This design was run with a modified .lib file in place of the original IHP SG13G2 PDK's. Gate delays, capacitances and power were changed (see the excerpt below), so these are not the results of the original IHP SG13G2. The PDK's .lef, .gds and wire RC files are unchanged.

**config.mk**
```make
export PLATFORM = ihp-sg13g2
export DESIGN_NAME = program_counter
export DESIGN_NICKNAME = d
export VERILOG_FILES = /design/src/rtl/program_counter.sv
export SDC_FILE = /design/constraint.sdc
export NUM_CORES = 1
export LEC_CHECK = 0
export BUFFER_PORTS_ARGS = -buffer_cell sg13g2_buf_1
export CAP_MARGIN = 20
export CORE_MARGIN = 20
export CORE_UTILIZATION = 50
export CTS_CLUSTER_DIAMETER = 80
export CTS_CLUSTER_SIZE = 7
export DETAILED_ROUTE_END_ITERATION = 8
export LIB_FILES = /design/modified/sg13g2_stdcell_typ_1p20V_25C.lib
export PLACE_DENSITY = 0.85
export SLEW_MARGIN = 20
export SYNTH_ARGS = -nofsm -noshare
export SYNTH_HDL_FRONTEND = slang
export SYNTH_SLANG_ARGS = --single-unit
```
**constraint.sdc**
```tcl
create_clock -name CLK -period 3.1 [get_ports CLK]
set_clock_uncertainty 0.2 [all_clocks]
set_input_delay 0.31 -clock CLK [delete_from_list [all_inputs] [get_ports CLK]]
set_output_delay 0.31 -clock CLK [all_outputs]
set_load 0.05 [all_outputs]
```
**src/rtl/program_counter.sv**
```systemverilog
// Program counter for the multicycle accumulator datapath: picks one of three
// candidate next-PC values and loads it on an unconditional write or taken branch.
module program_counter #(
    parameter int               WIDTH       = 16,
    parameter logic [WIDTH-1:0] RESET_VALUE = '0
) (
    input  logic             CLK,
    input  logic             reset,
    input  logic             PCWrite,
    input  logic             Branch,
    input  logic             bneOrbeq,
    input  logic             Zero,
    input  logic [1:0]       PCSrc,
    input  logic [WIDTH-1:0] PCInA,
    input  logic [WIDTH-1:0] PCInB,
    input  logic [WIDTH-1:0] PCInC,
    output logic [WIDTH-1:0] PCOut
);

    logic             take_s;
    logic             load_s;
    logic [WIDTH-1:0] mux_s;
    logic [WIDTH-1:0] pc_d;
    logic [WIDTH-1:0] pc_q;

    // Branch decision, load enable and next-PC source selection.
    always_comb begin
        take_s = 1'b0;
        load_s = 1'b0;
        mux_s  = pc_q;
        pc_d   = pc_q;

        // bneOrbeq=1 takes on Zero, bneOrbeq=0 takes on not-Zero
        if (Branch) begin
            take_s = bneOrbeq ? Zero : ~Zero;
        end else begin
            take_s = 1'b0;
        end

        load_s = PCWrite | take_s;

        case (PCSrc)
            2'b00:   mux_s = PCInA;
            2'b01:   mux_s = PCInB;
            2'b10:   mux_s = PCInC;
            default: mux_s = pc_q;   // reserved select keeps the current PC
        endcase

        if (load_s) begin
            pc_d = mux_s;
        end else begin
            pc_d = pc_q;
        end
    end

    // PC state register with asynchronous active-low clear.
    always_ff @(posedge CLK or negedge reset) begin
        if (!reset) begin
            pc_q <= RESET_VALUE;
        end else begin
            pc_q <= pc_d;
        end
    end

    assign PCOut = pc_q;

endmodule

```
**ihp-sg13g2_excerpts/config.mk**
```make
# From ihp-sg13g2/config.mk (excerpt)
# A value set with ?= is a default, which the design's own settings replace.
export DONT_USE_CELLS += \
sg13g2_lgcp_1 \
sg13g2_sighold \
sg13g2_slgcp_1 \
sg13g2_dfrbp_2
export CORE_MARGIN ?= 17.5
export PLACE_DENSITY ?= 0.65
export MIN_ROUTING_LAYER    ?= Metal2
export MAX_ROUTING_LAYER    ?= Metal5
```
**ihp-sg13g2_excerpts/tech.lef**
```lef
# From ihp-sg13g2/lef/sg13g2_tech.lef (excerpt)
LAYER Metal2
  TYPE ROUTING ;
  DIRECTION VERTICAL ;
  PITCH 0.48 ;
  WIDTH 0.20 ;
END Metal2
LAYER Metal3
  TYPE ROUTING ;
  DIRECTION HORIZONTAL ;
  PITCH 0.42 ;
  WIDTH 0.20 ;
END Metal3
LAYER Metal4
  TYPE ROUTING ;
  DIRECTION VERTICAL ;
  PITCH 0.48 ;
  WIDTH 0.20 ;
END Metal4
LAYER Metal5
  TYPE ROUTING ;
  DIRECTION HORIZONTAL ;
  PITCH 0.42 ;
  WIDTH 0.20 ;
END Metal5
# From ihp-sg13g2/lef/sg13g2_stdcell.lef (excerpt)
SITE CoreSite
  CLASS CORE ;
  SIZE 0.48 BY 3.78 ;
END CoreSite
```
**ihp-sg13g2_excerpts/setRC.tcl**
```tcl
# From ihp-sg13g2/setRC.tcl (excerpt)
# kohm/um and pF/um, for estimates until the routed wires are extracted.
set_layer_rc -layer Metal2 -resistance 2.53519E-03 -capacitance 1.69121E-04
set_layer_rc -layer Metal3 -resistance 1.54329E-03 -capacitance 1.82832E-04
set_layer_rc -layer Metal4 -resistance 6.31424E-04 -capacitance 1.66454E-04
set_layer_rc -layer Metal5 -resistance 6.84051E-04 -capacitance 8.57431E-05
set_wire_rc -signal -resistance 2.07259E-03 -capacitance 1.73072E-04
set_wire_rc -clock -resistance 2.48603E-03 -capacitance 1.44812E-04
```
**ihp-sg13g2_excerpts/modified/cells.lib**
```liberty
/* Modified .lib (not the original IHP SG13G2 values) */
/* An excerpt, not the whole library; the values are the modified ones that the flow read. It holds,
   for a selection of cell families, the type with the most instances after synthesis of the first
   run. It also covers part of the worst setup path after synthesis of the first run. Some of that
   path's arcs have their delay table, with only the index points near the path's slews and loads.
   Of an arc's conditions, only those that set its delay on the path are kept. Further tables are
   examples, with their first few index points only. Everything else is left out. */
/* /design/modified/sg13g2_stdcell_typ_1p20V_25C.lib (modified) */
library (sg13g2_stdcell_typ_1p20V_25C) {
  delay_model : table_lookup;
  capacitive_load_unit (1,pf);
  leakage_power_unit : "1pW";
  time_unit : "1ns";
  voltage_unit : "1V";
  nom_voltage : 1.2;
  power_lut_template (POWER_7x7ds1) {
    variable_1 : input_transition_time;
    variable_2 : total_output_net_capacitance;
  }
  lu_table_template (TIMING_DELAY_7x7ds1) {
    variable_1 : input_net_transition;
    variable_2 : total_output_net_capacitance;
  }
  power_lut_template (passive_POWER_7x1ds1) {
    variable_1 : input_transition_time;
  }
  cell (sg13g2_a221oi_1) {
    area : 14.5152;
    cell_leakage_power : 80.5066;
    pin (Y) {
      direction : "output";
      function : "!((A1*A2)+(B1*B2)+C1)";
      timing () {
        related_pin : "B2";
        timing_sense : negative_unate;
        timing_type : combinational;
        when : "(A1 * !A2 * B1 * !C1)";
        cell_rise (TIMING_DELAY_7x7ds1) {
          index_1 ("0.0186, 0.0966");
          index_2 ("0.001, 0.0234");
          values ( \
            "0.110556, 0.316107", \
            "0.140355, 0.347718" \
          );
        }
      }
    }
    pin (A1) {
      direction : "input";
      capacitance : 0.00397518;
      rise_capacitance : 0.00394128;
      fall_capacitance : 0.00400908;
    }
    pin (A2) {
      direction : "input";
      capacitance : 0.00402331;
      rise_capacitance : 0.00408802;
      fall_capacitance : 0.00395861;
    }
    pin (B1) {
      direction : "input";
      capacitance : 0.00391887;
      rise_capacitance : 0.00390772;
      fall_capacitance : 0.00393002;
    }
    pin (B2) {
      direction : "input";
      capacitance : 0.00404759;
      rise_capacitance : 0.00413423;
      fall_capacitance : 0.00396096;
    }
    pin (C1) {
      direction : "input";
      capacitance : 0.00382691;
      rise_capacitance : 0.00393072;
      fall_capacitance : 0.0037231;
    }
  }
  cell (sg13g2_buf_16) {
    area : 45.36;
    pin (X) {
      direction : "output";
      function : "A";
      timing () {
        related_pin : "A";
        timing_sense : positive_unate;
        timing_type : combinational;
        cell_rise (TIMING_DELAY_7x7ds1) {
          index_1 ("0.0186, 0.0966");
          index_2 ("0.001, 0.3744");
          values ( \
            "0.0593278, 0.137739", \
            "0.0992266, 0.178903" \
          );
        }
      }
    }
    pin (A) {
      direction : "input";
      capacitance : 0.0242109;
      rise_capacitance : 0.0246168;
      fall_capacitance : 0.0238049;
    }
  }
  cell (sg13g2_buf_4) {
    area : 14.5152;
    cell_leakage_power : 124.821;
    pin (X) {
      direction : "output";
      function : "A";
      timing () {
        related_pin : "A";
        timing_sense : positive_unate;
        timing_type : combinational;
        cell_rise (TIMING_DELAY_7x7ds1) {
          index_1 ("0.0966, 0.174, 0.3294");
          index_2 ("0.001, 0.0936");
          values ( \
            "0.119316, 0.200715", \
            "0.150593, 0.234614", \
            "0.197177, 0.286886" \
          );
        }
      }
      internal_power () {
        related_pin : "A";
        rise_power (POWER_7x7ds1) {
          index_1 ("0.0186, 0.0966");
          index_2 ("0.001, 0.0936, 0.156");
          values ( \
            "0.0181179, 0.0199066, 0.020049", \
            "0.0178525, 0.0190999, 0.0194082" \
          );
        }
      }
    }
    pin (A) {
      direction : "input";
      capacitance : 0.00525705;
      rise_capacitance : 0.00548006;
      fall_capacitance : 0.00503406;
    }
  }
  cell (sg13g2_dfrbpq_1) {
    area : 48.9888;
    cell_leakage_power : 188.891;
    pin (Q) {
      direction : "output";
      function : "IQ";
      timing () {
        related_pin : "CLK";
        timing_sense : non_unate;
        timing_type : rising_edge;
        cell_rise (TIMING_DELAY_7x7ds1) {
          index_1 ("0.0186, 0.0966");
          index_2 ("0.001, 0.0234");
          values ( \
            "0.165691, 0.234849", \
            "0.205516, 0.275284" \
          );
        }
      }
    }
    pin (CLK) {
      direction : "input";
      capacitance : 0.0034344;
      rise_capacitance : 0.00368199;
      fall_capacitance : 0.00314555;
      internal_power () {
        rise_power (passive_POWER_7x1ds1) {
          index_1 ("0.0186, 0.0966, 0.174");
          values ( \
            "0.0186691, 0.0180162, 0.0180609" \
          );
        }
      }
    }
    pin (D) {
      direction : "input";
      capacitance : 0.00176033;
      rise_capacitance : 0.00174782;
      fall_capacitance : 0.00177285;
    }
    pin (RESET_B) {
      direction : "input";
      capacitance : 0.00630746;
      rise_capacitance : 0.00631977;
      fall_capacitance : 0.00629719;
    }
    ff (IQ,IQN) {
      clear : "RESET_B'";
      clocked_on : "CLK";
      next_state : "D";
    }
  }
  cell (sg13g2_inv_1) {
    area : 5.4432;
    cell_leakage_power : 30.8716;
    pin (Y) {
      direction : "output";
      function : "!(A)";
      timing () {
        related_pin : "A";
        timing_sense : negative_unate;
        timing_type : combinational;
        cell_rise (TIMING_DELAY_7x7ds1) {
          index_1 ("0.0186, 0.0966, 0.174");
          index_2 ("0.001, 0.0234, 0.039");
          values ( \
            "0.0331092, 0.136684, 0.206301", \
            "0.0641318, 0.20508, 0.277471", \
            "0.0796295, 0.259258, 0.340092" \
          );
        }
      }
    }
    pin (A) {
      direction : "input";
      capacitance : 0.00312552;
      rise_capacitance : 0.00318193;
      fall_capacitance : 0.00306912;
    }
  }
  cell (sg13g2_mux2_1) {
    area : 18.144;
    cell_leakage_power : 145.34;
    pin (X) {
      direction : "output";
      function : "(!S*A0)+(S*A1)";
      timing () {
        related_pin : "S";
        timing_sense : negative_unate;
        timing_type : combinational;
        when : "(A0 * !A1)";
        cell_fall (TIMING_DELAY_7x7ds1) {
          index_1 ("0.0186, 0.0966, 0.174");
          index_2 ("0.001, 0.0234");
          values ( \
            "0.171873, 0.253808", \
            "0.21327, 0.295116", \
            "0.23965, 0.32135" \
          );
        }
      }
      internal_power () {
        related_pin : "S";
        rise_power (POWER_7x7ds1) {
          index_1 ("0.0186, 0.0966");
          index_2 ("0.001, 0.0234, 0.039");
          values ( \
            "0.00980291, 0.010214, 0.0102437", \
            "0.00970426, 0.0100945, 0.0101575" \
          );
        }
      }
    }
    pin (A0) {
      direction : "input";
      capacitance : 0.00286397;
      rise_capacitance : 0.0029077;
      fall_capacitance : 0.00282022;
    }
    pin (A1) {
      direction : "input";
      capacitance : 0.00297115;
      rise_capacitance : 0.00301471;
      fall_capacitance : 0.00292759;
    }
    pin (S) {
      direction : "input";
      capacitance : 0.00520182;
      rise_capacitance : 0.00524949;
      fall_capacitance : 0.00515415;
    }
  }
  cell (sg13g2_nor2_1) {
    area : 7.2576;
    cell_leakage_power : 34.8279;
    pin (Y) {
      direction : "output";
      function : "!(A+B)";
      timing () {
        related_pin : "A";
        timing_sense : negative_unate;
        timing_type : combinational;
        cell_rise (TIMING_DELAY_7x7ds1) {
          index_1 ("0.0186, 0.0966, 0.174");
          index_2 ("0.001, 0.0234, 0.039");
          values ( \
            "0.0457232, 0.18848, 0.286339", \
            "0.0715156, 0.222404, 0.320592", \
            "0.0855301, 0.252004, 0.351444" \
          );
        }
      }
    }
    pin (A) {
      direction : "input";
      capacitance : 0.00340556;
      rise_capacitance : 0.00337364;
      fall_capacitance : 0.00343748;
    }
    pin (B) {
      direction : "input";
      capacitance : 0.00326935;
      rise_capacitance : 0.0033519;
      fall_capacitance : 0.00318678;
    }
  }
  cell (sg13g2_xor2_1) {
    area : 14.5152;
    cell_leakage_power : 116.435;
    pin (X) {
      direction : "output";
      function : "(A^B)";
      timing () {
        related_pin : "A";
        timing_sense : positive_unate;
        timing_type : combinational;
        when : "!B";
        cell_fall (TIMING_DELAY_7x7ds1) {
          index_1 ("0.0186, 0.0966");
          index_2 ("0.001, 0.0234, 0.039");
          values ( \
            "0.143757, 0.244672, 0.302751", \
            "0.191194, 0.293772, 0.352139" \
          );
        }
      }
    }
    pin (A) {
      direction : "input";
      capacitance : 0.00677942;
      rise_capacitance : 0.00686011;
      fall_capacitance : 0.00669872;
    }
    pin (B) {
      direction : "input";
      capacitance : 0.00606002;
      rise_capacitance : 0.00615579;
      fall_capacitance : 0.00596425;
    }
  }
}
```
(results with the modified .lib)
* Word-level counts from Yosys, hierarchy flattened
Index checks and enable logic that the tools add are counted.
Cells by class: eq/ne operators 2, mux-type cells 3, bitwise gates (word level) 2, reduce and logical (&&, ||, !) cells 3
Operators with widths (count):
- one-hot mux 16 bit (3 select lines) | 1
- nonzero test 3 bit | 1
- equality test 2 x 1 -> 1 bit (second input constant) | 1
- equality test 2 bit (second input constant) | 1
- logical NOT 2 bit | 1
- 2-to-1 mux 1 bit | 2
- AND reduction 2 bit | 1
- NOT 1 bit | 1
- bitwise OR 1 bit | 1
Storage, ports and cells: flip-flop bits (word level) 16, bits of input ports 56, output and inout port bits 16, word-level logic and storage cells 11

* Logic depth before layout (Yosys ltp)
Gate-level depths: netlist of the first run.
depth after elaboration 5, gate-level depth with buffers 5, depth with buffers taken out 3

* Least setup slack after synthesis of the first run
OpenSTA, ideal clock, no wires.
kind input to register, from input Zero, to register pc_q[0], in the netlist PCOut[0], library setup time 135 ps, arrival 1097 ps, required time 2765 ps, path slack 1668 ps, cell stages on the path 5, path buffers 2, cells stage by stage xor2_1 -> a221oi_1 -> buf_4 -> buf_16 -> mux2_1
On the way: word-level cells in the longest chain between the ends 5
RTL lines:
- from (decl) | RTL line 12 | input logic Zero,
- NOT 1 bit | RTL line 35 | take_s = bneOrbeq ? Zero : ~Zero;
- 2-to-1 mux 1 bit * | RTL line 35
- 2-to-1 mux 1 bit * | RTL line 34 | if (Branch) begin
- bitwise OR 1 bit * | RTL line 40 | load_s = PCWrite | take_s;
- AND reduction 2 bit (no source line) *
- to (signal assigned) | RTL line 61 | pc_q <= pc_d;
- to (decl) | RTL line 24 | logic [WIDTH-1:0] pc_q;
Every way passes the cells marked *; elsewhere a longest branch is shown, timed or not. A chain may end at the register's enable or synchronous reset.

* Worst setup path in the final report of the first run
from input PCSrc[1], to register pc_q[9], in the netlist PCOut[9]
On the way: word-level cells in the longest chain between the ends 3, elaborated cells on any way between the ends 6, those cells by class 2 x eq/ne; 1 x mux; 3 x reduce/logical
RTL lines:
- from (decl) | RTL line 13 | input logic [1:0] PCSrc,
- equality test 2 bit, or another cell as far along | RTL line 42 | case (PCSrc)
- nonzero test 3 bit (no source line)
- AND reduction 2 bit (no source line)
Parallel ways exist; a longest one is shown, timed or not.

* Cells and area after synthesis of the first run, for the excerpt's cell types
Cells by type:
- mux2_1 | count 58, area of all instances 1052.4 um2
- dfrbpq_1 | count 16, area of all instances 783.8 um2
- buf_4 | count 4, area of all instances 58.1 um2
- buf_16 | count 1, area of all instances 45.4 um2
- a221oi_1 | count 1, area of all instances 14.5 um2
- xor2_1 | count 1, area of all instances 14.5 um2
- nor2_1 | count 1, area of all instances 7.3 um2
- inv_1 | count 1, area of all instances 5.4 um2
- other types (3) | count 9, area of all instances 145.2 um2
- all cells | count 92, area of all instances 2126.5 um2

* Worst setup path after synthesis of the first run, arc by arc
OpenSTA, ideal clock, no wires.
Start of the path: kind input to register, arrival at the input port 0.3100 ns
Arcs:
- xor2_1 | pins A->X, transitions fall->fall, input transition 0.0000 ns, fanout 1, load 0.0040 pF, cell delay 0.1457 ns
- a221oi_1 | pins B2->Y, transitions fall->rise, input transition 0.0690 ns, fanout 1, load 0.0055 pF, cell delay 0.1711 ns
- buf_4 | pins A->X, transitions rise->rise, input transition 0.1435 ns, fanout 7, load 0.0561 pF, cell delay 0.1876 ns
- buf_16 | pins A->X, transitions rise->rise, input transition 0.0792 ns, fanout 10, load 0.0525 pF, cell delay 0.1013 ns
- mux2_1 | pins S->X, transitions rise->fall, input transition 0.0314 ns, fanout 1, load 0.0018 pF, cell delay 0.1815 ns
At the end point: arrival 1.0973 ns, required time 2.7653 ns, path slack 1.6680 ns

(results with the modified .lib)
==> impl_metrics.py, run 1 <==
metrics = {
    "floorplanning": {
        "pin_count": 72,
        "die_x_um": 105.2,
        "taps": 0,
        "num_rows": 16,
        "dieHeight_um": 105.2,
        "start_util": 0.5426,
        "core-area_um2": 3919,
        "die_area_um2": 11070,
    },
    "worst_setup_path": {
        "required_ns": 2.98,
        "end_kind": "flip-flop",
        "critPathMaxFanout": 8,
        "critPathKind": "input pin to flip-flop",
        "arrival_ns": 1.60,
        "cp-start-kind": "input pin",
    },
    "cts": {
        "cts_resized": 0,
        "postCtsSetupBuffers": 0,
        "cts.sinks": 16,
        "ctsHoldBuffers": 0,
        "htreeDepth": 2,
        "clk_path_buf_depth": 2,
        "insertion_delay_ns": 0.20,
        "clkTransAtPathRegs_ns": 0.05,
        "tritoncts": "done",
        "root_buffer": "buf_2",
        "cts_buffers": 5,
    },
    "sta": {
        "drv_slew": 0,
        "slew_headroom": 0.8859,
        "rsz0062_at_grt": "no",
        "hold_violations": 0,
        "tightest_slew_ns": 0.2862,
        "finalCriticalPeriod_ns": 1.721,
        "finalSetupViolCount": 0,
        "drv_fanout": 0,
        "final.period_utilization": 0.5553,
        "fmax_mhz": 580.9,
        "setup_tns_ns": 0,
        "holdWs_ns": 0.1183,
    },
    "global_route": {
        "grt_usage": 0.06170,
        "grt_max_degree": 9,
        "grt_pass1_vias": 971,
        "grt_pass1_wl_mm": 7.005,
        "antenna_found_initial": 0,
        "grt_overflow": 0,
    },
    "drt": {
        "drt_iter0_drc": 32,
        "vias_per_cell": 5.200,
        "drt-pass1-iter-count": 4,
        "num_vias": 884,
        "routedWlPerCell_um": 28.36,
        "wl_metal3_mm": 1.761,
        "wl_metal2_mm": 2.989,
        "wl_metal4_um": 71,
        "drc_errors": 0,
        "totalWireLength_mm": 4.822,
        "ant_nets": 0,
    },
    "cells_and_area": {
        "drive_gt1_frac": 0.06471,
        "final_util": 0.6713,
        "n_fill_cell": 195,
        "fin_nets": 228,
        "final-seq-area_um2": 783.8,
        "fin_cells": 170,
        "synthToLayoutAreaGrowth_pct": 23.72,
        "n_antenna_cell": 0,
        "multi_input_area_um2": 1208,
        "largest_register_ffs": 16,
    },
    "synth": {
        "synth_cells": 92,
        "synth_seq_cells": 16,
        "synth_area_um2": 2126,
        "ys_types": 11,
        "ys_seq_area_frac": 0.3686,
        "synth_nets": 148,
        "ys.warnings.count": 1,
        "syn_area_per_cell_um2": 23.11,
    },
    "placed_design": {
        "place_hpwl_mm": 4.337,
        "portBuffers": 71,
        "placed_cells": 165,
        "gp_congestion": 0.5525,
    },
    "min_path": {
        "hold_path_class": "input pin to async pin",
    },
    "power": {
        "power_density_nw_per_um2": 329.8,
        "total_power_uw": 867.8,
        "leakagePower_nw": 40.03,
        "irDropWorstVdd_v": 0.001110,
    },
    "run_status": {
        "status": "finished clean",
    },
    "flow_run": {
        "drv_cap": 0,
    },
}
-- critical path, cell delays in order --
cell and delay, ns:
buf_1 0.15, buf_1 0.24, buf_1 0.27, mux2_1 0.28, mux2_1 0.17, mux2_2 0.18
-- layout by cell type (no fill, tap or decap), drive strengths merged --
cell type	count
a221oi	1
buf	86
dfrbpq	16
inv	1
mux2	64
nor2	1
xor2	1
-- final cells by class --
cell class,count,area share
timing repair buffer,81,0.2234
sequential,16,0.2979
clock buffer,5,0.01724
multi-input combinational,67,0.4593
inverter,1,0.002069
-- Yosys cell counts, drive strengths merged --
cell	number	share of area
xor2	1	0.0068
mux2	64	0.55
nor2	1	0.0034
a221oi	1	0.0068
buf	8	0.061
inv	1	0.0026
dfrbpq	16	0.37
-- metal layers --
metal / global-route usage / share of wire
Metal5: 0 / 0
Metal4: 0.003602 / 0.015
Metal3: 0.07669 / 0.37
Metal2: 0.1819 / 0.62
-- kinds of logic (layout without fill, tap and decap cells) --
kind of cell    count (synthesis)  in the layout  synth area share
mux                            64             64            0.5512
simple gates                    1              1          0.003413
flops                          16             16            0.3686
xor+xnor                        1              1          0.006826
buf+inv                         9             87           0.06314
compound gates                  1              1          0.006826
-- stage by stage --
stage	worst slack [ns]	instance area, um^2
floorplan	1.668	2126
global placement	1.281	2586
detailed placement	1.157	2586
CTS	1.379	2631
global route	1.335	2631
finish	1.379	2631
-- final timing paths --
path | slack (ns) | startpoint | end | depth (start not counted)
worst min-delay path | 0.12 | reset | PCOut[10] | 1
worst max register to register | 2.39 | PCOut[9] | PCOut[9] | 1
max in group asynchronous | 2.22 | reset | PCOut[9] | 2
worst max-delay path | 1.38 | PCSrc[1] | PCOut[9] | 6
worst min register to register | 0.17 | PCOut[15] | PCOut[15] | 1
min in group CLK | 0.17 | PCOut[15] | PCOut[15] | 1
-- power by group --
| group | switching (mW) | internal (mW) |
|---|---|---|
| clock | 0.0486 | 0.0323 |
| sequential | 0.0148 | 0.557 |
| combinational | 0.122 | 0.0924 |
No activity file was read; power rests on OpenSTA's default activity.
==> run 2, diff against run 1 <==
--- a/config.mk
+++ b/config.mk
@@ -5,15 +5,16 @@
 export SDC_FILE = /design/constraint.sdc
 export NUM_CORES = 1
 export LEC_CHECK = 0
+export ABC_AREA = 1
 export BUFFER_PORTS_ARGS = -buffer_cell sg13g2_buf_1
 export CAP_MARGIN = 20
 export CORE_MARGIN = 20
-export CORE_UTILIZATION = 50
+export CORE_UTILIZATION = 42
 export CTS_CLUSTER_DIAMETER = 80
 export CTS_CLUSTER_SIZE = 7
 export DETAILED_ROUTE_END_ITERATION = 8
 export LIB_FILES = /design/modified/sg13g2_stdcell_typ_1p20V_25C.lib
-export PLACE_DENSITY = 0.85
+export PLACE_DENSITY = 0.76
 export SLEW_MARGIN = 20
 export SYNTH_ARGS = -nofsm -noshare
 export SYNTH_HDL_FRONTEND = slang
==> constraint.sdc (replaced) <==
create_clock -name CLK -period 1.38 [get_ports CLK]
set_clock_uncertainty 0.2 [all_clocks]
set_input_delay 0.138 -clock CLK [delete_from_list [all_inputs] [get_ports CLK]]
set_output_delay 0.138 -clock CLK [all_outputs]
set_load 0.05 [all_outputs]
(results with the modified .lib)
==> run 2 against run 1 <==
  * Non-clock buffer count up 10
  * Utilization down 9.9 points
  * Register-to-register slack lost 1.7 ns
  * Sequential share of layout area fell by 1.3 points
  * Via count increased by 40%
==> impl_metrics.py, run 2 <==
metrics = {
    "run_status": {
        "status": "finished clean",
    },
    "sta": {
        "slew_headroom": 0.9007,
        "tightest_slew_ns": 0.2491,
        "final.period_utilization": 0.7704,
        "finalSetupViolCount": 0,
        "drv_fanout": 0,
        "fmax_mhz": 940.6,
        "hold_violations": 0,
        "setup_ws_ns": 0.3168,
        "drv_slew": 0,
        "rsz0062_at_grt": "no",
        "setup_tns_ns": 0,
        "finalCriticalPeriod_ns": 1.063,
    },
    "placed_design": {
        "placed_cells": 241,
        "portBuffers": 71,
        "place_hpwl_mm": 4.619,
        "place_ws_ns": 0.1077,
        "gp_congestion": 0.5876,
    },
    "worst_setup_path": {
        "cp-start-kind": "input pin",
        "critical-path-slowest-cell": "buf_1",
        "critPathKind": "input pin to flip-flop",
        "path_cells": "buf_1, nand2b_1, buf_1, nor2b_1, nor2_1, nand2_1, nand3_1, nand2_2",
        "path_buf_inv": 2,
        "path_delay_family": "simple AND/OR/NAND/NOR gates",
        "arrival_ns": 0.95,
        "required_ns": 1.26,
        "end_kind": "flip-flop",
        "reg2reg_slack_ns": 0.72,
        "critPathMaxFanout": 8,
        "cp-endpoint": "PCOut[14]",
        "cp.depth": 8,
        "r2r_start": "PCOut[0]",
        "r2r.worst_path.cells": 2,
        "r2r_end": "PCOut[0]",
        "critPathLaunch": "PCSrc[1]",
        "crit_top_cell": "buf_1",
        "slowest_delay_ns": 0.20,
    },
    "min_path": {
        "hp-start": "PCInA[5]",
        "hold_path_class": "input pin to flip-flop",
    },
    "drt": {
        "wl_metal3_mm": 2.582,
        "drt_iter0_drc": 47,
        "totalWireLength_mm": 5.355,
        "routedWlPerCell_um": 21.59,
        "vias_per_cell": 4.980,
        "drc_errors": 0,
        "drt-pass1-iter-count": 4,
        "wl_metal4_um": 36,
        "ant_nets": 0,
        "wl_metal2_mm": 2.736,
        "num_vias": 1235,
    },
    "cells_and_area": {
        "largest_register_ffs": 16,
        "n_antenna_cell": 0,
        "fin_cells": 248,
        "most-common-layout-cells": "buf_1, nand3_1, nor2b_1",
        "fin_nets": 306,
        "synthToLayoutAreaGrowth_pct": 29.49,
        "drive_gt1_frac": 0.1371,
        "final_common_cell": "buf_1",
    },
    "synth": {
        "synth_seq_cells": 16,
        "synth_ff_type": "dfrbpq_1",
        "ys_seq_area_frac": 0.3692,
        "synthTopCellsByCount": "nand3_1, nor2b_1, nand2_1, nand2_2",
        "synth_top_cells_by_area": "dfrbpq_1, nand3_1, nor2b_1",
        "yosys.area.top_type": "dfrbpq_1",
        "synth_cells": 162,
        "synth_area_um2": 2123,
        "synth_most_common_cell": "nand3_1",
        "synth_nets": 218,
        "yosysTopAreaCellShare": 0.3692,
        "ys_types": 12,
        "ys.warnings.count": 1,
        "syn_area_per_cell_um2": 13.10,
    },
    "floorplanning": {
        "taps": 0,
        "pin_count": 72,
        "dieHeight_um": 111.1,
        "core-area_um2": 4801,
        "start_util": 0.4422,
        "die_area_um2": 12340,
        "num_rows": 18,
        "die_x_um": 111.1,
    },
    "power": {
        "internal_power_mw": 1.494,
        "leakagePower_nw": 55.60,
        "pwr-share-seq": 0.643,
        "clkPwrFrac": 0.136,
        "comb_power_share": 0.221,
        "swShare": 0.2246,
        "total_power_mw": 1.927,
        "power_density_nw_per_um2": 701.1,
        "irDropWorstVdd_v": 0.004999,
        "p_sw_uw": 432.9,
    },
    "cts": {
        "root_buffer": "buf_4",
        "insertion_delay_ns": 0.21,
        "cts_resized": 0,
        "clk_path_buf_depth": 2,
        "htreeDepth": 2,
        "clkTransAtPathRegs_ns": 0.04,
        "cts.sinks": 16,
        "tritoncts": "done",
        "cts_buffers": 5,
    },
    "global_route": {
        "grt_pass1_vias": 1308,
        "grt_usage": 0.06369,
        "grt_max_degree": 9,
        "grt_pass1_wl_mm": 8.474,
        "antenna_found_initial": 0,
        "grt_overflow": 0,
    },
    "flow_run": {
        "drv_cap": 0,
    },
}
-- run 2: cell families after synthesis --
group / share of synthesized area
simple gates: 0.5675
buf+inv: 0.06325
flops: 0.3692
-- run 2: cell type report --
cell class	instances	area [um^2]
fillers	292	2052
clock buffers	5	72.58
multi-input cells	136	1205
flip-flops and latches	16	783.8
repair buffers	91	687.7
-- run 2: power by group through the flow --
| stage | Clock, mW | Sequential [mW] | Combinational, mW |
|---|---|---|---|
| floorplan | 0 | 1.37 | 0.200 |
| global placement | 0 | 1.25 | 0.424 |
| detailed placement | 0 | 1.25 | 0.427 |
| CTS | 0.268 | 1.24 | 0.432 |
| global route | 0.288 | 1.24 | 0.460 |
| finish | 0.263 | 1.24 | 0.426 |
-- run 2: layer usage --
layer / GRT usage / up-vias / part of all wire
Metal1: - / 699 / -
Metal2: 0.1600 / 522 / 0.51
Metal5: 0 / - / 0
Metal3: 0.1022 / 14 / 0.48
Metal4: 0 / 0 / 0.0067
-- run 2: tightest hold or removal path: stages --
cell and delay (ns):
buf_1 0.06, nand3_1 0.04, nand2_1 0.05, nand3_1 0.04
nand2_1 0.04
-- run 2: stage by stage --
stage,util,hold slack (ns),area [um^2]
finish,0.5726,0.006246,2749
global route,0.5726,0.001157,2749
CTS,0.5726,0.002821,2749
detailed placement,0.5506,0.1051,2644
global placement,0.5506,0.1030,2644
floorplan,-,0.04083,2123
-- run 2: worst min-delay path by stage --
stage	slack [ns]	to	cells past startpoint
2_1_floorplan	0.04	PCOut[0]	0
3_3_place_gp	0.10	PCOut[6]	2
3_5_place_dp	0.11	PCOut[8]	2
4_1_cts	0.003	PCOut[5]	5
5_1_grt	0.001	PCOut[14]	5
6_report	0.006	PCOut[5]	5
-- run 2: repair_timing --
action,CTS,global route
endpoints found under the hold margin,2,0
hold buffers,2,0
setup buffers,0,0
